--- src/rtl/add_multicycle.sv ---
// Multi-cycle adder/subtractor: adds one CHUNK-bit digit per clock through a registered carry,
// with valid/ready handshakes on both the operand and result sides.
module add_multicycle #(
   parameter int WIDTH = 16,
   parameter int CHUNK = 4
) (
   input  logic             clk,
   input  logic             reset,
   input  logic             in_valid,
   output logic             in_ready,
   input  logic [WIDTH-1:0] a,
   input  logic [WIDTH-1:0] b,
   input  logic             cin,
   input  logic             sub,
   output logic             out_valid,
   input  logic             out_ready,
   output logic [WIDTH-1:0] sum,
   output logic             cout,
   output logic             ovf
);
   localparam int N  = (CHUNK >= 1) ? WIDTH / CHUNK : 1;
   localparam int KW = (N > 1) ? $clog2(N) : 1;

   generate
      if (CHUNK < 1) begin : g_bad_chunk
         $error("add_multicycle: CHUNK must be >= 1");
      end else if ((WIDTH % CHUNK) != 0) begin : g_bad_width
         $error("add_multicycle: WIDTH must be a multiple of CHUNK");
      end
   endgenerate

   typedef enum logic [1:0] {IDLE, RUN, DONE} state_t;

   state_t           state;
   logic [WIDTH-1:0] a_reg, b_reg;
   logic             carry;
   logic [KW-1:0]    k;
   logic [CHUNK-1:0] a_d, b_d, s;
   logic             c, c_msb, last;

   assign in_ready  = (state == IDLE);
   assign out_valid = (state == DONE);
   assign last      = (k == KW'(N - 1));

   always_comb begin
      a_d = '0;
      b_d = '0;
      for (int i = 0; i < N; i++) begin
         if (k == KW'(i)) begin
            a_d = a_reg[i*CHUNK +: CHUNK];
            b_d = b_reg[i*CHUNK +: CHUNK];
         end
      end
      {c, s} = {1'b0, a_d} + {1'b0, b_d} + {{CHUNK{1'b0}}, carry};
      // carry into the digit's top bit recovered from its sum bit; exact for any CHUNK
      c_msb = s[CHUNK-1] ^ a_d[CHUNK-1] ^ b_d[CHUNK-1];
   end

   always_ff @(posedge clk or posedge reset) begin
      if (reset) begin
         state <= IDLE;
         k     <= '0;
         carry <= 1'b0;
         a_reg <= '0;
         b_reg <= '0;
         sum   <= '0;
         cout  <= 1'b0;
         ovf   <= 1'b0;
      end else begin
         case (state)
            IDLE: begin
               if (in_valid) begin
                  a_reg <= a;
                  b_reg <= sub ? ~b : b;
                  carry <= sub | cin;
                  k     <= '0;
                  state <= RUN;
               end
            end
            RUN: begin
               for (int i = 0; i < N; i++) begin
                  if (k == KW'(i)) sum[i*CHUNK +: CHUNK] <= s;
               end
               carry <= c;
               k     <= k + KW'(1);
               if (last) begin
                  cout  <= c;
                  ovf   <= c_msb ^ c;
                  state <= DONE;
               end
            end
            DONE: begin
               if (out_ready) state <= IDLE;
            end
            default: state <= IDLE;
         endcase
      end
   end
endmodule

--- config.mk ---
export PLATFORM = ihp-sg13g2
export DESIGN_NAME = add_multicycle
export DESIGN_NICKNAME = d
export VERILOG_FILES = /design/src/rtl/add_multicycle.sv
export SDC_FILE = /design/constraint.sdc
export NUM_CORES = 1
export LEC_CHECK = 0
export ABC_AREA = 1
export BUFFER_PORTS_ARGS = -buffer_cell sg13g2_buf_2
export CAP_MARGIN = 20
export CORE_MARGIN = 20
export CORE_UTILIZATION = 35
export CTS_BUF_LIST = sg13g2_buf_8 sg13g2_buf_16
export DETAILED_ROUTE_END_ITERATION = 8
export PLACE_DENSITY = 0.54
export SLEW_MARGIN = 20
export SYNTH_ARGS = -nofsm -noshare
export SYNTH_HDL_FRONTEND = slang
export SYNTH_SLANG_ARGS = --single-unit
--- constraint.sdc ---
create_clock -name clk -period 1.84 [get_ports clk]
set_input_delay 0.184 -clock clk [delete_from_list [all_inputs] [get_ports clk]]
set_output_delay 0.184 -clock clk [all_outputs]
set_load 0.05 [all_outputs]
# [Yosys cells after proc, flatten, opt, wreduce, memory -nomap -nowiden]
# Index checks and enable logic that the tools add are counted.
[word_totals] reg_bits=55 inputBits=38 output_inout_bits=20 elab_cells=54
[op_classes] n_addsub=3 n_eq_ne=8 muxes=17 bitwise_logic=5 reduce_logical=10
[op_table] operator="$mux 4" count=8
[op_table] operator="$mux 16" count=1
[op_table] operator="$not 16->16" count=1
[op_table] operator="$reduce_and 2->1" count=6
[op_table] operator="$mux 2" count=4
[op_table] operator="$eq 2x2->1 const B" count=3
[op_table] operator="$pmux 2 s3" count=1
[op_table] operator="$add 4x4->5" count=1
[op_table] operator="$add 5x1->5" count=1
[op_table] operator="$eq 2x1->1 const B" count=2
[op_table] operator="$logic_not 2->1" count=2
[op_table] operator="$ne 2x2->1 const B" count=2
[op_table] operator="$pmux 2 s2" count=1
[op_table] operator="$reduce_and 3->1" count=1
[op_table] operator="$xor 1x1->1" count=3
[op_table] operator="$add 2x1->2 const B" count=1
[op_table] operator="$ne 2x1->1 const B" count=1
[op_table] operator="$pmux 1 s2" count=1
[op_table] operator="$reduce_bool 2->1" count=1
[op_table] operator="$mux 1" count=1
[op_table] operator="$or 1x1->1" count=1

# [Depth between registers and ports, before layout]
[depth] depth_word=10 ltp_mapped=14 ltp_nobuf=14

# [Least setup slack after synthesis]
# OpenSTA, ideal clock, no wires.
[synth_path] kind="flip-flop to flip-flop" from="register state[0]" to="register b_reg[0]" setup_time_ns=0.128 t_arrival_ns=1.167 required_time_ns=1.712 slack_ns=0.544 stages_incl_launch_ff=6 path_buffers=2 synth_period_minus_slack_ns=1.296 cell_sequence="dfrbpq_1 nor2_1 nand2_1 buf_1 buf_1 o21ai_1"
[synth_between] elab_chain_cells=2
[synth_lines] item="from (decl)" line_no="34" text="state_t state;"
[synth_lines] item="from (signal assigned)" line_no="61" text="state <= IDLE;"
[synth_lines] item="from (signal assigned)" line_no="77" text="state <= RUN;"
[synth_lines] item="from (signal assigned)" line_no="89" text="state <= DONE;"
[synth_lines] item="$logic_not 2->1"
[synth_lines] item="via in_ready" line_no="10" text="output logic in_ready,"
[synth_lines] item="$reduce_and 2->1 (no source line)"
[synth_lines] item="to (signal assigned)" line_no="74" text="b_reg <= sub ? ~b : b;"
[synth_lines] item="to (decl)" line_no="35" text="logic [WIDTH-1:0] a_reg, b_reg;"
# The timed path passes the listed nets, and every way through them passes these cells.
# A chain may end at the register's enable or synchronous reset.

# [Worst setup path in the final report]
[layout_path] from="register k[0]" to="register sum[3]"
[layout_between] elab_chain_cells=7 word_cells_on_any_way=15 cone_classes="2 x add/sub; 3 x eq/ne; 8 x mux; 2 x reduce/logical"
[layout_lines] item="from (decl)" line_no="37" text="logic [KW-1:0] k;"
[layout_lines] item="from (signal assigned)" line_no="85" text="k <= k + KW'(1);"
[layout_lines] item="$logic_not 2->1" line_no="49, 82"
[layout_lines] item="$mux 4 (4 in a row)" line_no="49" text="if (k == KW'(i)) begin"
[layout_lines] item="$add 4x4->5" line_no="54" text="{c, s} = {1'b0, a_d} + {1'b0, b_d} + {{CHUNK{1'b0}}, carry};"
[layout_lines] item="$add 5x1->5" line_no="54"
[layout_lines] item="to (signal, indexed assignment)" line_no="82" text="if (k == KW'(i)) sum[i*CHUNK +: CHUNK] <= s;"
[layout_lines] item="to (decl)" line_no="17" text="output logic [WIDTH-1:0] sum,"
# Several ways; a longest one is shown, not always the timed one.

==> run summary <==
status -> complete, no violations
CP Launch Type -> register
Crit path top cell by count -> nand2_2
GPL Wtd Cong -> 0.5173
max-slew violations -> 0
TritonCTS Buffers -> 9
YS warnings -> 1
drt pass-1 iters -> 4
antenna cells -> 0
well tap count -> 0
Syn Nets -> 312
CTS resizes -> 0
P per Cell Area -> 952.0 nW/um2
f_max -> 634.9 MHz
setup tns final -> 0 ns
vias in the first global route -> 2,220
DP HPWL -> 7090 um
dominant cell by count in the synthesized netlist -> dfrbpq_1
CP peak stage delay -> 0.23 ns
DR DRC count -> 0
Placed Instance Area -> 5478 um2
clock sinks -> 55
Worst path slowest cell -> dfrbpq_1
hold path start -> a[1]
Lkg Pwr -> 513.5 nW
Worst Path Max Fanout -> 8
Rel. slew slack -> 0.8753
starting density of the core -> 0.3675
Finished Cell Area -> 5695 um2
Final period util -> 0.8560
total track usage -> 0.05024
CTS Root Cell -> buf_8
clock latency on the worst-skew pair -> 0.18 ns
Crit Path Category -> register to register
post-synthesis sequential area ratio -> 0.5454
post-DR vias/cell -> 5.656
Yosys cell types -> 23
main area contributors after synthesis -> dfrbpq_1 (55%), mux2_1 (7.3%), nand2_1 (6.9%), xnor2_1 (5.3%), o21ai_1 (4.0%)
max_cap viols -> 0
ANT nets after route -> 0
minimum clock period -> 1.575 ns
Starting DRT DRC Count -> 80
die width -> 158.8 um
Yosys reg bits -> 55
num rows -> 30
pins over their fanout limit -> 0
share of cells above drive strength 1 -> 0.2592
Syn Std Cell Area -> 4941 um2
worst r2r src -> k[0]$_DFFE_PP0P_
wire per inst -> 24.89 um
Hold-fix buffers, CTS -> 0
Worst-Margin Slew -> 0.3127 ns
CP Cell Sequence -> buf_1 > inv_2 > nor2_2 > nand2_1 > nand2_1 > nor2_2 > nand2_2 > nand2_2 > nor2b_2 > nor2b_2 > nand2_2 > nand2_2 > xnor2_1 > a21oi_1
Worst setup startpoint -> k[0]$_DFFE_PP0P_
vias -> 2,008
Routed WL -> 8836 um
Clock transition at path regs -> 0.03 ns
Worst EP required -> 1.89 ns
final hold viol count -> 0
Syn Inst Count -> 274
Die Y -> 158.8 um
setup bufs post-CTS -> 0
Synth area leader -> dfrbpq_1
total I/O pin count -> 58
# setup viols final -> 0
WP data arrival -> 1.62 ns
die area -> 25,220 um2
RSZ-0062 raised after global routing -> false
global-route wire length before repair -> 14,070 um
Synth top area share -> 0.5454
Peak VDD IR -> 15.12 mV
gr ovfl total -> 0
CP Capture Type -> register
IO buf count -> 57
Core ar. -> 13,440 um2
Layout area overhead -> 15.28%
H-tree depth -> 3
fin nets -> 394
initial antenna violation count -> 0
TritonCTS clock tree -> done
Hold Crit Class -> input pin to register
Worst Clk Skew -> 0.004285 ns
Synth top cells by count -> dfrbpq_1 (55), nand2_1 (47), nor2_1 (23)
pin count of the biggest net entering global routing -> 9
syn avg cell area -> 18.03 um2
ys flop type -> dfrbpq_1
CTS max path bufs -> 2
==> layout make-up <==
cell class,count,area (um2)
fill,836,7749
sequential,55,2694
multi-input combinational,199,2032
timing repair buffer,81,693.1
clock buffer,9,212.3
inverter,10,58.06
clock inverter,1,5.443
==> worst max-delay path: cells and delay by family (launching register included) <==
family | cells | cell delay (ns)
AND/OR/NAND/NOR | 10 | 0.68
buffers and inverters | 2 | 0.27
flip-flops | 1 | 0.23
XOR/XNOR | 1 | 0.16
AO/OA/AOI/OAI | 1 | 0.09
==> final timing paths <==
kind | end | slack, ns | cells after the start
min reg2reg | b_reg[3]$_DFFE_PP0P_ | 0.29 | 2
max | sum[3]$_DFFE_PP0P_ | 0.26 | 14
max in group asynchronous | a_reg[4]$_DFFE_PP0P_ | 0.99 | 4
min | a_reg[1]$_DFFE_PP0P_ | 0.20 | 2
max reg2reg | sum[3]$_DFFE_PP0P_ | 0.26 | 14
min in group asynchronous | a_reg[3]$_DFFE_PP0P_ | 0.32 | 2
==> stage by stage <==
step | power, mW | setup WS [ns] | instances | utilization | hold slack, ns
finish | 5.422 | 0.2649 | 355 | 0.4236 | 0.1960
CTS | 5.477 | 0.2789 | 355 | 0.4236 | 0.1838
global placement | 4.814 | 0.3662 | 345 | 0.4074 | 0.2833
floorplan | 4.328 | 0.4845 | 274 | - | 0.2676
detailed placement | 4.828 | 0.2970 | 345 | 0.4074 | 0.2823
global route | 5.778 | 0.1025 | 355 | 0.4236 | 0.1788
==> metal layers <==
layer	track usage	routed length, um	up-vias
Metal5	0	0	-
Metal4	0	11	0
Metal3	0.09189	4556	4
Metal2	0.1108	4268	896
Metal1	-	-	1108
==> cell usage in the layout (no fill, tap or decap) <==
cell type	instances
and2_1	1
a21oi_1	13
buf_2	58
buf_8	9
nor2_2	7
o21ai_1	22
nand2b_1	4
nand2_1	47
buf_1	23
a21oi_2	1
nand3_1	11
nor2_1	23
inv_1	9
xnor2_1	18
mux2_1	20
inv_2	2
nor2b_2	2
a22oi_1	8
dfrbpq_1	55
or2_2	1
xor2_1	2
nor2b_1	7
nand2_2	12
==> where the power goes <==
| group | switching (mW) | internal (mW) | total (mW) |
|---|---|---|---|
| sequential | 0.231 | 2.44 | 2.67 |
| clock | 0.279 | 0.362 | 0.641 |
| combinational | 1.30 | 0.814 | 2.11 |
| total | 1.81 | 3.61 | 5.42 |
==> logic make-up (layout without fill, tap and decap cells) <==
group	Yosys count	count (layout)	share of synthesized area
multiplexers	20	20	0.07345
AO/OA/AOI/OAI	44	44	0.08478
AND/OR/NAND/NOR	115	115	0.1943
XOR/XNOR	20	20	0.05876
flip-flops	55	55	0.5454
buffers and inverters	20	101	0.04334
(Power assumes the default switching activity.)
